<file path="config.mk">
export PLATFORM = asap7
export DESIGN_NAME = mux_scan_sequencer_flat
export DESIGN_NICKNAME = d
export VERILOG_FILES = /design/src/rtl/mux_scan_sequencer_if.sv /design/src/rtl/mux_scan_sequencer.sv /design/src/flat_wrapper.sv
export SDC_FILE = /design/constraint.sdc
export NUM_CORES = 1
export LEC_CHECK = 0
export BUFFER_PORTS_ARGS = -buffer_cell BUFx4_ASAP7_75t_R
export CORE_MARGIN = 1
export CORE_UTILIZATION = 38
export CORNER = BC
export DETAILED_ROUTE_END_ITERATION = 10
export MAX_ROUTING_LAYER = M5
export PLACE_DENSITY_LB_ADDON = 0.3
export SETUP_SLACK_MARGIN = 50.0
export SLEW_MARGIN = 20
export SYNTH_ARGS = -nofsm -noshare
export SYNTH_HDL_FRONTEND = slang
export SYNTH_SLANG_ARGS = --single-unit
</file>
<file path="constraint.sdc">
# times in ps, capacitances in fF
create_clock -name clock -period 300 [get_ports clock]
set_input_delay 15 -clock clock [delete_from_list [all_inputs] [get_ports clock]]
set_output_delay 15 -clock clock [all_outputs]
set_load 5 [all_outputs]
</file>
<file path="src/rtl/mux_scan_sequencer_if.sv">
// Bus bundle between the scan sequencer, the ADC front end and the sample consumer.
// The slave modport is the sequencer's view; the master is the environment's view.
interface mux_scan_sequencer_if #(
  parameter int unsigned ADC_W = 12
);
  logic             start;
  logic             continuous;
  logic             stop;
  logic [4:0]       A_in;
  logic             adc_start;
  logic             adc_done;
  logic [ADC_W-1:0] adc_data;
  logic             sample_valid;
  logic [ADC_W-1:0] sample_data;
  logic [4:0]       sample_ch;
  logic             sample_err;
  logic             frame_start;
  logic             frame_done;
  logic             busy;

  modport slave (
    input  start, continuous, stop, adc_done, adc_data,
    output A_in, adc_start, sample_valid, sample_data, sample_ch, sample_err,
           frame_start, frame_done, busy
  );

  modport master (
    output start, continuous, stop, adc_done, adc_data,
    input  A_in, adc_start, sample_valid, sample_data, sample_ch, sample_err,
           frame_start, frame_done, busy
  );
endinterface

</file>
<file path="src/rtl/mux_scan_sequencer.sv">
// Steps the mux channel index, waits for settling, triggers one ADC conversion per
// channel and emits a tagged sample; single-frame or continuous scanning.
module mux_scan_sequencer #(
  parameter int unsigned NUM_CH        = 32,
  parameter int unsigned SETTLE_CYCLES = 16,
  parameter int unsigned ADC_W         = 12,
  parameter int unsigned TIMEOUT       = 64
) (
  input logic                clock,
  input logic                reset,
  mux_scan_sequencer_if.slave bus
);

  typedef enum logic [2:0] {StIdle, StSettle, StConvert, StWait, StSample} state_e;

  localparam logic [4:0] LastCh     = 5'(NUM_CH - 1);
  localparam logic [7:0] SettleLoad = 8'(SETTLE_CYCLES - 1);
  localparam logic [7:0] WaitLast   = 8'(TIMEOUT - 1);

  state_e     state_q;
  logic [7:0] settle_cnt_q;
  logic [7:0] wait_cnt_q;
  logic       stop_q;

  always_ff @(posedge clock) begin
    if (reset) begin
      state_q          <= StIdle;
      settle_cnt_q     <= '0;
      wait_cnt_q       <= '0;
      stop_q           <= 1'b0;
      bus.A_in         <= '0;
      bus.adc_start    <= 1'b0;
      bus.sample_valid <= 1'b0;
      bus.sample_data  <= '0;
      bus.sample_ch    <= '0;
      bus.sample_err   <= 1'b0;
      bus.frame_start  <= 1'b0;
      bus.frame_done   <= 1'b0;
      bus.busy         <= 1'b0;
    end else begin
      // Strobes default low; each is raised for exactly one cycle below.
      bus.adc_start    <= 1'b0;
      bus.sample_valid <= 1'b0;
      bus.frame_start  <= 1'b0;
      bus.frame_done   <= 1'b0;

      if (state_q != StIdle && bus.stop) begin
        stop_q <= 1'b1;
      end

      unique case (state_q)
        StIdle: begin
          if (bus.start) begin
            state_q         <= StSettle;
            bus.A_in        <= '0;
            settle_cnt_q    <= SettleLoad;
            bus.frame_start <= 1'b1;
            bus.busy        <= 1'b1;
          end
        end
        StSettle: begin
          if (settle_cnt_q == 8'd0) begin
            state_q       <= StConvert;
            bus.adc_start <= 1'b1;
          end else begin
            settle_cnt_q <= settle_cnt_q - 8'd1;
          end
        end
        StConvert: begin
          wait_cnt_q <= '0;
          state_q    <= StWait;
        end
        StWait: begin
          if (bus.adc_done || wait_cnt_q == WaitLast) begin
            state_q          <= StSample;
            bus.sample_valid <= 1'b1;
            bus.sample_ch    <= bus.A_in;
            bus.frame_done   <= (bus.A_in == LastCh);
            bus.sample_data  <= bus.adc_done ? bus.adc_data : '0;
            bus.sample_err   <= ~bus.adc_done;
          end else begin
            wait_cnt_q <= wait_cnt_q + 8'd1;
          end
        end
        StSample: begin
          if (bus.A_in != LastCh) begin
            state_q      <= StSettle;
            bus.A_in     <= bus.A_in + 5'd1;
            settle_cnt_q <= SettleLoad;
          end else if (bus.continuous && !stop_q && !bus.stop) begin
            state_q         <= StSettle;
            bus.A_in        <= '0;
            settle_cnt_q    <= SettleLoad;
            bus.frame_start <= 1'b1;
          end else begin
            state_q  <= StIdle;
            bus.A_in <= '0;
            bus.busy <= 1'b0;
            stop_q   <= 1'b0;
          end
        end
        default: begin
          state_q  <= StIdle;
          bus.busy <= 1'b0;
        end
      endcase
    end
  end

endmodule

</file>
<file path="src/flat_wrapper.sv">
// flat-port wrapper written by rule: the top's interface ports become plain ports
module mux_scan_sequencer_flat 
#(
  parameter int unsigned NUM_CH        = 32,
  parameter int unsigned SETTLE_CYCLES = 16,
  parameter int unsigned ADC_W         = 12,
  parameter int unsigned TIMEOUT       = 64
)
  (clock, reset, bus_start, bus_continuous, bus_stop, bus_adc_done, bus_adc_data, bus_A_in, bus_adc_start, bus_sample_valid, bus_sample_data, bus_sample_ch, bus_sample_err, bus_frame_start, bus_frame_done, bus_busy);
  mux_scan_sequencer_if #(.ADC_W(ADC_W)) bus_i ();
  input logic clock;
  input logic reset;
  input wire logic [$bits(bus_i.start)-1:0] bus_start;
  input wire logic [$bits(bus_i.continuous)-1:0] bus_continuous;
  input wire logic [$bits(bus_i.stop)-1:0] bus_stop;
  input wire logic [$bits(bus_i.adc_done)-1:0] bus_adc_done;
  input wire logic [$bits(bus_i.adc_data)-1:0] bus_adc_data;
  output wire logic [$bits(bus_i.A_in)-1:0] bus_A_in;
  output wire logic [$bits(bus_i.adc_start)-1:0] bus_adc_start;
  output wire logic [$bits(bus_i.sample_valid)-1:0] bus_sample_valid;
  output wire logic [$bits(bus_i.sample_data)-1:0] bus_sample_data;
  output wire logic [$bits(bus_i.sample_ch)-1:0] bus_sample_ch;
  output wire logic [$bits(bus_i.sample_err)-1:0] bus_sample_err;
  output wire logic [$bits(bus_i.frame_start)-1:0] bus_frame_start;
  output wire logic [$bits(bus_i.frame_done)-1:0] bus_frame_done;
  output wire logic [$bits(bus_i.busy)-1:0] bus_busy;
  assign bus_i.start = bus_start;
  assign bus_i.continuous = bus_continuous;
  assign bus_i.stop = bus_stop;
  assign bus_i.adc_done = bus_adc_done;
  assign bus_i.adc_data = bus_adc_data;
  assign bus_A_in = bus_i.A_in;
  assign bus_adc_start = bus_i.adc_start;
  assign bus_sample_valid = bus_i.sample_valid;
  assign bus_sample_data = bus_i.sample_data;
  assign bus_sample_ch = bus_i.sample_ch;
  assign bus_sample_err = bus_i.sample_err;
  assign bus_frame_start = bus_i.frame_start;
  assign bus_frame_done = bus_i.frame_done;
  assign bus_busy = bus_i.busy;
  mux_scan_sequencer #(.NUM_CH(NUM_CH), .SETTLE_CYCLES(SETTLE_CYCLES), .ADC_W(ADC_W), .TIMEOUT(TIMEOUT)) u_core (.clock(clock), .reset(reset), .bus(bus_i));
endmodule
</file>
==> results of run 1 <==
[worst reg2reg max path: cells and delay by family, from the launching register on]
| family | cells | stage delay [ps] |
|---|---|---|
| and+or+nand+nor | 2 | 85 |
| AOI/OAI and AO/OA | 2 | 50 |
| buffers and inverters | 1 | 33 |
| DFF | 1 | 67 |
[power breakdown]
part           switching, mW  leakage (nW)  internal, mW
clock network         0.0871         0.409        0.0306
registers             0.0129          7.87         0.261
logic                 0.0742          17.5        0.0736
total                  0.174          25.8         0.366
[per-layer routing]
layer	routed length (µm)	vias to the layer above	global-route usage (%)
M1	-	1060	-
M2	295	1385	15.0
M3	311	100	11.9
M4	34	21	1.53
M5	15	0	1.62
M6	0	0	-
M7	0	-	-
[cell families (layout without fill, tap and decap cells)]
logic type / count (synthesis) / count (layout) / synth area share (%)
AO/OA/AOI/OAI: 80 / 80 / 26.8
AND/OR/NAND/NOR: 77 / 77 / 21.3
buffers and inverters: 63 / 131 / 9.98
XOR/XNOR: 1 / 1 / 0.475
flip-flops: 48 / 48 / 41.5
[cell usage in the layout (no fill, tap or decap)]
cell / synthesis / routed
AND2x2_ASAP7_75t_R: 9 / 9
AND3x1_ASAP7_75t_R: 10 / 10
AND4x1_ASAP7_75t_R: 6 / 6
AND5x1_ASAP7_75t_R: 3 / 3
AO21x1_ASAP7_75t_R: 20 / 20
AO221x1_ASAP7_75t_R: 2 / 2
AO32x1_ASAP7_75t_R: 14 / 14
AOI211x1_ASAP7_75t_R: 2 / 2
AOI21x1_ASAP7_75t_R: 9 / 9
BUFx2_ASAP7_75t_R: 9 / 31
BUFx3_ASAP7_75t_R: 1 / 2
BUFx4_ASAP7_75t_R: 0 / 45
CKINVDCx5p33_ASAP7_75t_R: 0 / 1
DFFHQNx1_ASAP7_75t_R: 48 / 48
INVx1_ASAP7_75t_R: 50 / 50
INVx3_ASAP7_75t_R: 0 / 2
NAND2x1_ASAP7_75t_R: 15 / 15
NAND2x2_ASAP7_75t_R: 1 / 1
NOR2x1_ASAP7_75t_R: 9 / 9
NOR3x1_ASAP7_75t_R: 1 / 1
OA211x2_ASAP7_75t_R: 14 / 14
OA21x2_ASAP7_75t_R: 12 / 12
OA31x2_ASAP7_75t_R: 3 / 3
OAI21x1_ASAP7_75t_R: 4 / 4
OR2x2_ASAP7_75t_R: 5 / 5
OR2x6_ASAP7_75t_R: 1 / 1
OR3x1_ASAP7_75t_R: 14 / 14
OR4x1_ASAP7_75t_R: 3 / 3
XOR2x2_ASAP7_75t_R: 1 / 1
[flip-flops by register name, indices dropped and copies added (netlist names), 3 cells and up]
name	count
u_core.wait_cnt_q	8
u_core.bus.sample_ch	5
u_core.settle_cnt_q	8
u_core.state_q	3
u_core.bus.sample_data	12
u_core.bus.A_in	5
[worst max-delay path by stage]
stage / endpoint / slack [ps] / cells after the start
after floorplan: u_core.bus.sample_ch[1] / 104 / 7
after global placement: u_core.settle_cnt_q[1] / 67 / 5
after detailed placement: u_core.settle_cnt_q[1] / 63 / 5
after CTS: u_core.settle_cnt_q[1] / 66 / 5
after global routing: u_core.settle_cnt_q[1] / 56 / 5
final: u_core.settle_cnt_q[1] / 65 / 5
[final cells by class]
class	instances	area (µm²)
Clock buffer	5	0.365
Multi-Input combinational cell	158	16.4
Timing Repair Buffer	73	6.66
Inverter	50	2.19
Clock inverter	3	0.467
Fill cell	445	44.2
Tap cell	68	1.98
Sequential cell	48	14.0
[what timing repair did]
action                    CTS  global route
resized for setup           0             0
hold buffers               26             0
hold endpoints to repair   21             0
==> impl_metrics.json, run 1 <==
{
  "grt_start_max_net_pins": 37,
  "crit_buf_inv": 1,
  "timing.final.crit_period_ps": 235,
  "placedCellCount": 371,
  "setup_total_negative_slack_ps": 0,
  "clk_latency_ps": 44,
  "yosys.cell_types.count": 27,
  "clk_transition_reported_paths_ps": 36,
  "finish.cell_count_without_fillers": 405,
  "hold_path_class": "input port to register",
  "synthTopCellsByCount": "50 x INVx1_ASAP7_75t_R, 48 x DFFHQNx1_ASAP7_75t_R, 20 x AO21x1_ASAP7_75t_R, 15 x NAND2x1_ASAP7_75t_R",
  "synthesis.area_um2": 33.8,
  "finalCritPeriodShare_pct": 78.4,
  "rows": 34,
  "timing.hold.worst_endpoint": "u_core.bus.adc_start",
  "finalHoldViolCount": 0,
  "count_of_port_buffers_added_during_placement": 45,
  "number_of_max_slew_violations_in_the_final_report": 0,
  "clock_tree_from_tritoncts": "built",
  "floorplan.initialDensity_pct": 39.1,
  "flop2flop_setup_slack_ps": 65,
  "clockRootBuffer": "BUFx2_ASAP7_75t_R",
  "antennaDiodeCount": 0,
  "ys_top_cells_by_area": "DFFHQNx1_ASAP7_75t_R 41%, INVx1_ASAP7_75t_R 6.5%, AO21x1_ASAP7_75t_R 5.2%",
  "final_core_util_pct": 48.7,
  "worst_hold_path.num_cells": 3,
  "crit-reg2reg-launch": "u_core.state_q[2]",
  "layout.nets": 354,
  "dieHeight_um": 11.4,
  "status": "finished clean",
  "htree_num_levels": 2,
  "postSynth.topFlopCell": "DFFHQNx1_ASAP7_75t_R",
  "cts_setup_buffers": 0,
  "design.core.area_um2": 86.3,
  "final_critical_path_setup_slack_ps": 64.9,
  "critical_path_origin": "u_core.state_q[2]",
  "dominant_cell_type_by_area_after_synthesis": "DFFHQNx1_ASAP7_75t_R",
  "gp_congestion": 0.568,
  "critical_path.cell_chain": "INVx1, OR3x1, OR2x2, OA211x2, OA211x2",
  "r2r-end": "u_core.settle_cnt_q[1]",
  "worstPathArrival_ps": 278,
  "final_report_setup_violation_count": 0,
  "grt.overflow.total": 0,
  "cap_violations": 0,
  "worst_path_max_delay_cell": "DFFHQNx1_ASAP7_75t_R",
  "vias": 2566,
  "max_slew_margin_pct": 78.6,
  "fin_total_pwr_mw": 0.540,
  "synth-seq-area-share_pct": 41.5,
  "cp_top_family": "simple AND/OR/NAND/NOR gates",
  "syn_area_per_cell_um2": 0.125,
  "leakagePower_nw": 25.8,
  "cts_made_buffers": 5,
  "synth_nets": 287,
  "synthMostInstantiatedCell": "INVx1_ASAP7_75t_R",
  "timing.critical_path.slowest_cell_delay_ps": 67,
  "synth_seq_cells": 48,
  "ant_nets": 0,
  "syn_inst": 269,
  "crit_path_start_kind": "register",
  "drcViolationCount": 0,
  "synth-async-reset-ratio_pct": 0,
  "timing.reg2reg.worst_path_depth": 5,
  "dpl-instance-area_um2": 39.3,
  "cp-end-kind": "register",
  "dr.first_iter.drc_count": 60,
  "dieArea_um2": 131,
  "postLayoutCellArea_um2": 42.0,
  "detailed_place_hpwl_um": 446,
  "clock_path_buffers": 2,
  "worst_ir_drop_vdd_mv": 3.10,
  "post_detailed_route_wirelength_per_cell_um": 1.62,
  "grt_first_pass_wirelength_mm": 1.09,
  "grt.total_usage_pct": 8.02,
  "cts.sink_count": 48,
  "ratio_of_cells_with_drive_above_1_in_the_final_layout_pct": 37.7,
  "yosysWarningCount": 1,
  "setup.worst_path.class": "register to register",
  "num_io_pins": 46,
  "crit_top_cell": "OA211x2_ASAP7_75t_R",
  "rsz0062_at_grt": "false",
  "critical_path_required_ps": 343,
  "netlist.area_leader.share_pct": 41.5,
  "drt-pass1-iter-count": 4,
  "hp-start": "reset",
  "timing.hold.ws_ps": 4.41,
  "pwr_density_cell_nw_per_um2": 12800,
  "pre_cts_ws_ps": 63.4,
  "clock-skew-final_ps": 5.02,
  "viasPerCell": 6.34,
  "tightest_slew_ps": 68.5,
  "first_global_vias": 2409,
  "clock.fmax_mhz": 4250,
  "cp_max_fo": 14,
  "die-width_um": 11.4,
  "layout-area-overhead-vs-synth_pct": 24.6,
  "route.final.wire_length_um": 656
}
Note: power is estimated with default switching activity, not from simulation.
==> run 2, diff against run 1 <==
==> constraint.sdc (replaced) <==
# times in ps, capacitances in fF
create_clock -name clock -period 210 [get_ports clock]
set_input_delay 10.5 -clock clock [delete_from_list [all_inputs] [get_ports clock]]
set_output_delay 10.5 -clock clock [all_outputs]
set_load 5 [all_outputs]
==> run 2 against run 1 <==
Against the previous run: power rose by 59%; critical path depth stayed put; worst hold slack better by 1.6 ps; routed wire length up 16%; maximum frequency increased by 36%; first-iteration DRC count is 48% higher; core utilization rose by 6.7 points; design area grew 14%; sequential power grew 42%.
==> impl_metrics.json, run 2 (synthesis results as in run 1) <==
{
  "tightest_slew_ps": 60.7,
  "dieHeight_um": 11.4,
  "clockRootBuffer": "BUFx2_ASAP7_75t_R",
  "detailed_place_hpwl_um": 466,
  "clock_path_buffers": 2,
  "fillCellCount": 436,
  "dieArea_um2": 131,
  "hp-start": "bus_adc_done",
  "swShare_pct": 31.5,
  "max_slew_margin_pct": 81.0,
  "clock_tree_from_tritoncts": "built",
  "worstPathArrival_ps": 208,
  "multi_input_area_um2": 17.6,
  "crit-reg2reg-launch": "u_core.state_q[0]",
  "cp_max_fo": 6,
  "seq_power_share_pct": 45.6,
  "cap_violations": 0,
  "cts_made_buffers": 5,
  "use_m2_pct": 16.3,
  "use_m3_pct": 14.7,
  "gp_congestion": 0.540,
  "setup.worst_path.class": "register to register",
  "grt_start_max_net_pins": 37,
  "ratio_of_cells_with_drive_above_1_in_the_final_layout_pct": 50.4,
  "rsz0062_at_grt": "true",
  "grt_first_pass_wirelength_mm": 1.25,
  "hold_path_class": "input port to register",
  "number_of_max_slew_violations_in_the_final_report": 0,
  "status": "finished clean",
  "worst_hold_path.num_cells": 4,
  "viasPerCell": 6.25,
  "timing.hold.worst_endpoint": "u_core.bus.sample_err",
  "leakagePower_nw": 33.6,
  "reg.largest.list": "u_core.bus.sample_data: 12 flops, u_core.settle_cnt_q: 8 flops, u_core.wait_cnt_q: 8 flops",
  "finalCritPeriodShare_pct": 82.5,
  "dpl-instance-area_um2": 40.5,
  "layout-area-overhead-vs-synth_pct": 41.6,
  "route.final.wire_length_um": 760,
  "net_switching_power_of_the_design_mw": 0.270,
  "rows": 34,
  "postLayoutCellArea_um2": 47.8,
  "critical_path.cell_chain": "INVx1, OA31x2, OA31x2, OA211x2, OA211x2",
  "vias": 2846,
  "drcViolationCount": 0,
  "grt.overflow.total": 0,
  "critical_path_required_ps": 244,
  "largest_reg_flops": 12,
  "die-width_um": 11.4,
  "clock-skew-final_ps": 4.43,
  "dr.first_iter.drc_count": 89,
  "grt_busiest_layer": "M2",
  "clk_latency_ps": 43,
  "pwr_density_cell_nw_per_um2": 17900,
  "final_report_setup_violation_count": 0,
  "cp-end-kind": "register",
  "flop2flop_setup_slack_ps": 37,
  "layout.nets": 404,
  "mostFrequentLayoutCells": "47 x INVx1_ASAP7_75t_R, 45 x BUFx4_ASAP7_75t_R, 44 x DFFHQNx1_ASAP7_75t_R",
  "timing.reg2reg.worst_path_depth": 5,
  "fin_total_pwr_mw": 0.856,
  "layout_commonest_cell": "INVx1_ASAP7_75t_R",
  "num_io_pins": 46,
  "drt-pass1-iter-count": 4,
  "antennaDiodeCount": 0,
  "timing.critical_path.slowest_cell_delay_ps": 56,
  "p_int_mw": 0.587,
  "count_of_port_buffers_added_during_placement": 45,
  "first_global_vias": 2731,
  "grt.total_usage_pct": 9.27,
  "worst_path_max_delay_cell": "DFFHQNx2_ASAP7_75t_R",
  "power_frac_comb_pct": 34.2,
  "registers.top_by_ff_count": "u_core.bus.sample_data",
  "crit_path_start_kind": "register",
  "clock.fmax_mhz": 5770,
  "r2r-end": "u_core.settle_cnt_q[1]",
  "grt_util_m4_pct": 1.62,
  "clk_transition_reported_paths_ps": 34,
  "share_clk_of_total_power_pct": 20.2,
  "post_detailed_route_wirelength_per_cell_um": 1.67,
  "htree_num_levels": 2,
  "cts.sink_count": 48,
  "ant_nets": 0,
  "timing.final.crit_period_ps": 173,
  "setup_total_negative_slack_ps": 0,
  "design.core.area_um2": 86.3,
  "floorplan.initialDensity_pct": 39.1,
  "area.sequential_um2": 14.1,
  "worst_ir_drop_vdd_mv": 5.47,
  "finalHoldViolCount": 0
}
run 2: changes by cell type in the layout (fill, tap and decap cells not counted), moves of 3 or more:
cell and change:
BUFx3_ASAP7_75t_R +34, BUFx6f_ASAP7_75t_R +9, NAND2x1_ASAP7_75t_R -5, NAND2x2_ASAP7_75t_R +5
DFFHQNx1_ASAP7_75t_R -4, DFFHQNx2_ASAP7_75t_R +4, BUFx2_ASAP7_75t_R +3, INVx1_ASAP7_75t_R -3
run 2: worst max-delay path: cells and delay by family, from the launching register on:
family,cells,cell delay [ps]
AOI/OAI and AO/OA,4,91
DFF,1,56
buffers and inverters,1,17
run 2: worst max-delay path by stage:
stage / cells past startpoint / startpoint / slack (ps) / endpoint
after floorplan: 7 / u_core.wait_cnt_q[1] / 16 / u_core.bus.sample_ch[1]
after CTS: 5 / u_core.state_q[0] / 37 / u_core.settle_cnt_q[1]
after global placement: 5 / u_core.bus.A_in[1] / 21 / u_core.settle_cnt_q[1]
after detailed placement: 5 / u_core.bus.A_in[1] / 18 / u_core.settle_cnt_q[1]
final: 5 / u_core.state_q[0] / 37 / u_core.settle_cnt_q[1]
after global routing: 5 / u_core.state_q[0] / 32 / u_core.settle_cnt_q[1]
run 2: metal layers:
layer	vias up	wire length, µm
M7	-	0
M2	1525	304
M5	0	20
M3	135	381
M1	1163	-
M4	23	53
M6	0	0
run 2: timing repair:
item,CTS,global route
hold endpoints to repair,21,0
endpoints found under the setup margin,43,42
cloned,5,0
pin swaps,21,18
hold buffers,28,0
setup buffers,29,5
gates resized for setup,17,9
run 2: cell type report:
cell class	instances	area share (%)
clock buffers	6	1.01
clock inverters	2	0.366
inverters	50	4.70
multi-input cells	161	36.8
flip-flops and latches	48	29.4
well taps	68	4.15
repair buffers	120	23.6
run 2: stage by stage:
| stage | setup slack (ps) | hold slack [ps] | instances | utilization [%] |
|---|---|---|---|---|
| 2_1_floorplan | 15.8 | 13.1 | 269 | - |
| 3_3_place_gp | 20.9 | 30.6 | 380 | 46.9 |
| 3_5_place_dp | 17.9 | 30.8 | 380 | 46.9 |
| 4_1_cts | 37.2 | 4.77 | 450 | 54.4 |
| 5_1_grt | 32.3 | 3.67 | 455 | 55.4 |
| 6_report | 36.7 | 6.01 | 455 | 55.4 |
run 2: power by group through the flow:
stage	sequential [mW]	clock, mW	combinational [mW]
CTS	0.390	0.175	0.272
global placement	0.408	0	0.208
detailed placement	0.409	0	0.210
floorplan	0.407	0	0.170
finish	0.390	0.173	0.293
global route	0.391	0.185	0.303
==> run 3, diff against run 2 <==
==> constraint.sdc (replaced) <==
# times in ps, capacitances in fF
create_clock -name clock -period 180 [get_ports clock]
set_input_delay 9 -clock clock [delete_from_list [all_inputs] [get_ports clock]]
set_output_delay 9 -clock clock [all_outputs]
set_load 5 [all_outputs]
==> run 3 against run 2 <==
Against the previous run: die area unchanged; sequential share of layout area decreased by 1.5 points; sequential power increased by 16%; global-route usage increased by 0.29 points; register-to-register slack got worse by 31 ps; cell count increased by 4.2%; worst hold slack got worse by 1.8 ps; largest power group unchanged; highest routed layer unchanged.
==> impl_metrics.json, run 3 (synthesis results as in run 1) <==
{
  "timing.reg2reg.worst_path_depth": 5,
  "first_global_vias": 2808,
  "layout-area-overhead-vs-synth_pct": 49.0,
  "dr_wl_m3_um": 376,
  "final_core_util_pct": 58.3,
  "cap_violations": 0,
  "use_m3_pct": 14.9,
  "vias": 2955,
  "placedCellCount": 396,
  "final_report_setup_violation_count": 0,
  "grt.total_usage_pct": 9.57,
  "floorplan.initialDensity_pct": 39.1,
  "finalCritPeriodShare_pct": 96.6,
  "critical_path_required_ps": 214,
  "cp-end-kind": "register",
  "r2r-end": "u_core.settle_cnt_q[1]",
  "clock_tree_from_tritoncts": "built",
  "gp_congestion": 0.561,
  "clk_transition_reported_paths_ps": 36,
  "ratio_of_cells_with_drive_above_1_in_the_final_layout_pct": 53.2,
  "mostFrequentLayoutCells": "55 x BUFx3_ASAP7_75t_R, 45 x DFFHQNx1_ASAP7_75t_R, 42 x INVx1_ASAP7_75t_R",
  "rows": 34,
  "ant_nets": 0,
  "clock.fmax_mhz": 5750,
  "cts.sink_count": 48,
  "leakagePower_nw": 37.8,
  "largest_reg_flops": 12,
  "use_m2_pct": 17.3,
  "drcViolationCount": 0,
  "registers.top_by_ff_count": "u_core.bus.sample_data",
  "grt.overflow.total": 0,
  "dieArea_um2": 131,
  "worstPathArrival_ps": 208,
  "detailed_place_hpwl_um": 482,
  "finish.cell_count_without_fillers": 474,
  "grt_first_pass_wirelength_mm": 1.29,
  "crit_end": "u_core.settle_cnt_q[1]",
  "design.core.area_um2": 86.3,
  "critical_path_origin": "u_core.state_q[2]",
  "cp_max_fo": 6,
  "dpl-instance-area_um2": 42.0,
  "worst_ir_drop_vdd_mv": 7.19,
  "timing.final.crit_period_ps": 174,
  "die-width_um": 11.4,
  "flop2flop_setup_slack_ps": 6,
  "postLayoutCellArea_um2": 50.3,
  "number_of_max_slew_violations_in_the_final_report": 0,
  "detailroute.wirelength.m4_um": 61,
  "crit-reg2reg-launch": "u_core.state_q[2]",
  "max_slew_margin_pct": 87.8,
  "antennaDiodeCount": 0,
  "clock_path_buffers": 2,
  "setup_total_negative_slack_ps": 0,
  "drt-pass1-iter-count": 4,
  "tightest_slew_ps": 39.1,
  "status": "finished clean",
  "num_io_pins": 46,
  "grt_util_m4_pct": 1.68,
  "viasPerCell": 6.23,
  "layout.nets": 423,
  "route.final.wire_length_um": 780,
  "fin_total_pwr_mw": 1.07,
  "dieHeight_um": 11.4,
  "hold_path_class": "input port to register",
  "htree_num_levels": 2,
  "grt_busiest_layer": "M2",
  "clockRootBuffer": "BUFx2_ASAP7_75t_R",
  "cts_made_buffers": 5,
  "m2_layer_wirelength_in_the_final_routing_um": 321,
  "pwr_density_cell_nw_per_um2": 21200,
  "count_of_port_buffers_added_during_placement": 45,
  "clk_latency_ps": 43,
  "reg.largest.list": "u_core.bus.sample_data: 12 flops, u_core.settle_cnt_q: 8 flops, u_core.wait_cnt_q: 8 flops",
  "layout_commonest_cell": "BUFx3_ASAP7_75t_R",
  "clock-skew-final_ps": 4.46,
  "setup.worst_path.class": "register to register",
  "finalHoldViolCount": 0,
  "post_detailed_route_wirelength_per_cell_um": 1.65,
  "grt_start_max_net_pins": 24,
  "crit_path_start_kind": "register",
  "rsz0062_at_grt": "true",
  "dr.first_iter.drc_count": 91
}
==> run 3: cell count changes in the layout (fill, tap and decap cells not counted), sizes merged <==
cell  before  now
BUF      126  145
==> run 3: power breakdown <==
group	switching [mW]	internal (mW)	total [mW]
logic	0.157	0.188	0.345
clock network	0.148	0.122	0.270
registers	0.0153	0.438	0.453
==> run 3: worst min path at each step <==
stage                    start                        end  slack, ps  cells past startpoint
2_1_floorplan  bus_adc_data[0]  u_core.bus.sample_data[0]         12                      1
3_3_place_gp   bus_adc_data[4]  u_core.bus.sample_data[4]         29                      2
3_5_place_dp   bus_adc_data[0]  u_core.bus.sample_data[0]         29                      2
4_1_cts           bus_adc_done       u_core.wait_cnt_q[3]          3                      4
5_1_grt        bus_adc_data[3]  u_core.bus.sample_data[3]          3                      4
6_report       bus_adc_data[9]  u_core.bus.sample_data[9]          4                      4
==> run 3: routing by layer <==
| metal | vias up | share of wire, % |
|---|---|---|
| M6 | 0 | 0 |
| M4 | 20 | 7.8 |
| M2 | 1578 | 41 |
| M7 | - | 0 |
| M3 | 156 | 48 |
| M1 | 1201 | - |
| M5 | 0 | 2.6 |
==> run 3: final cells by class <==
cell class / instances / area, µm²
inverters: 50 / 2.38
clock inverters: 2 / 0.190
well taps: 68 / 1.98
fillers: 467 / 36.0
clock buffers: 6 / 0.802
repair buffers: 139 / 13.3
flip-flops and latches: 48 / 14.0
multi-input cells: 161 / 17.6
==> run 3: timing repair <==
action                                  4_1_cts  5_1_grt
pin swaps                                    40       14
hold endpoints to repair                     25        0
hold buffers                                 28        0
endpoints found under the setup margin       54       58
gates cloned                                  4        0
gates resized for setup                      38        5
setup buffers                                31        7
==> run 3: worst max-delay path, stage by stage (launching register included) <==
cell	delay, ps
DFFHQNx1_ASAP7_75t_R	53
OA21x2_ASAP7_75t_R	22
OA31x2_ASAP7_75t_R	20
OA31x2_ASAP7_75t_R	28
OA211x2_ASAP7_75t_R	22
OA211x2_ASAP7_75t_R	19
==> run 3: metrics by stage <==
| stage | worst slack [ps] | hold slack [ps] |
|---|---|---|
| 2_1_floorplan | -14.2 | 11.6 |
| 3_3_place_gp | 5.63 | 29.3 |
| 3_5_place_dp | 3.71 | 29.3 |
| 4_1_cts | 7.87 | 2.85 |
| 5_1_grt | 1.52 | 2.55 |
| 6_report | 6.06 | 4.23 |
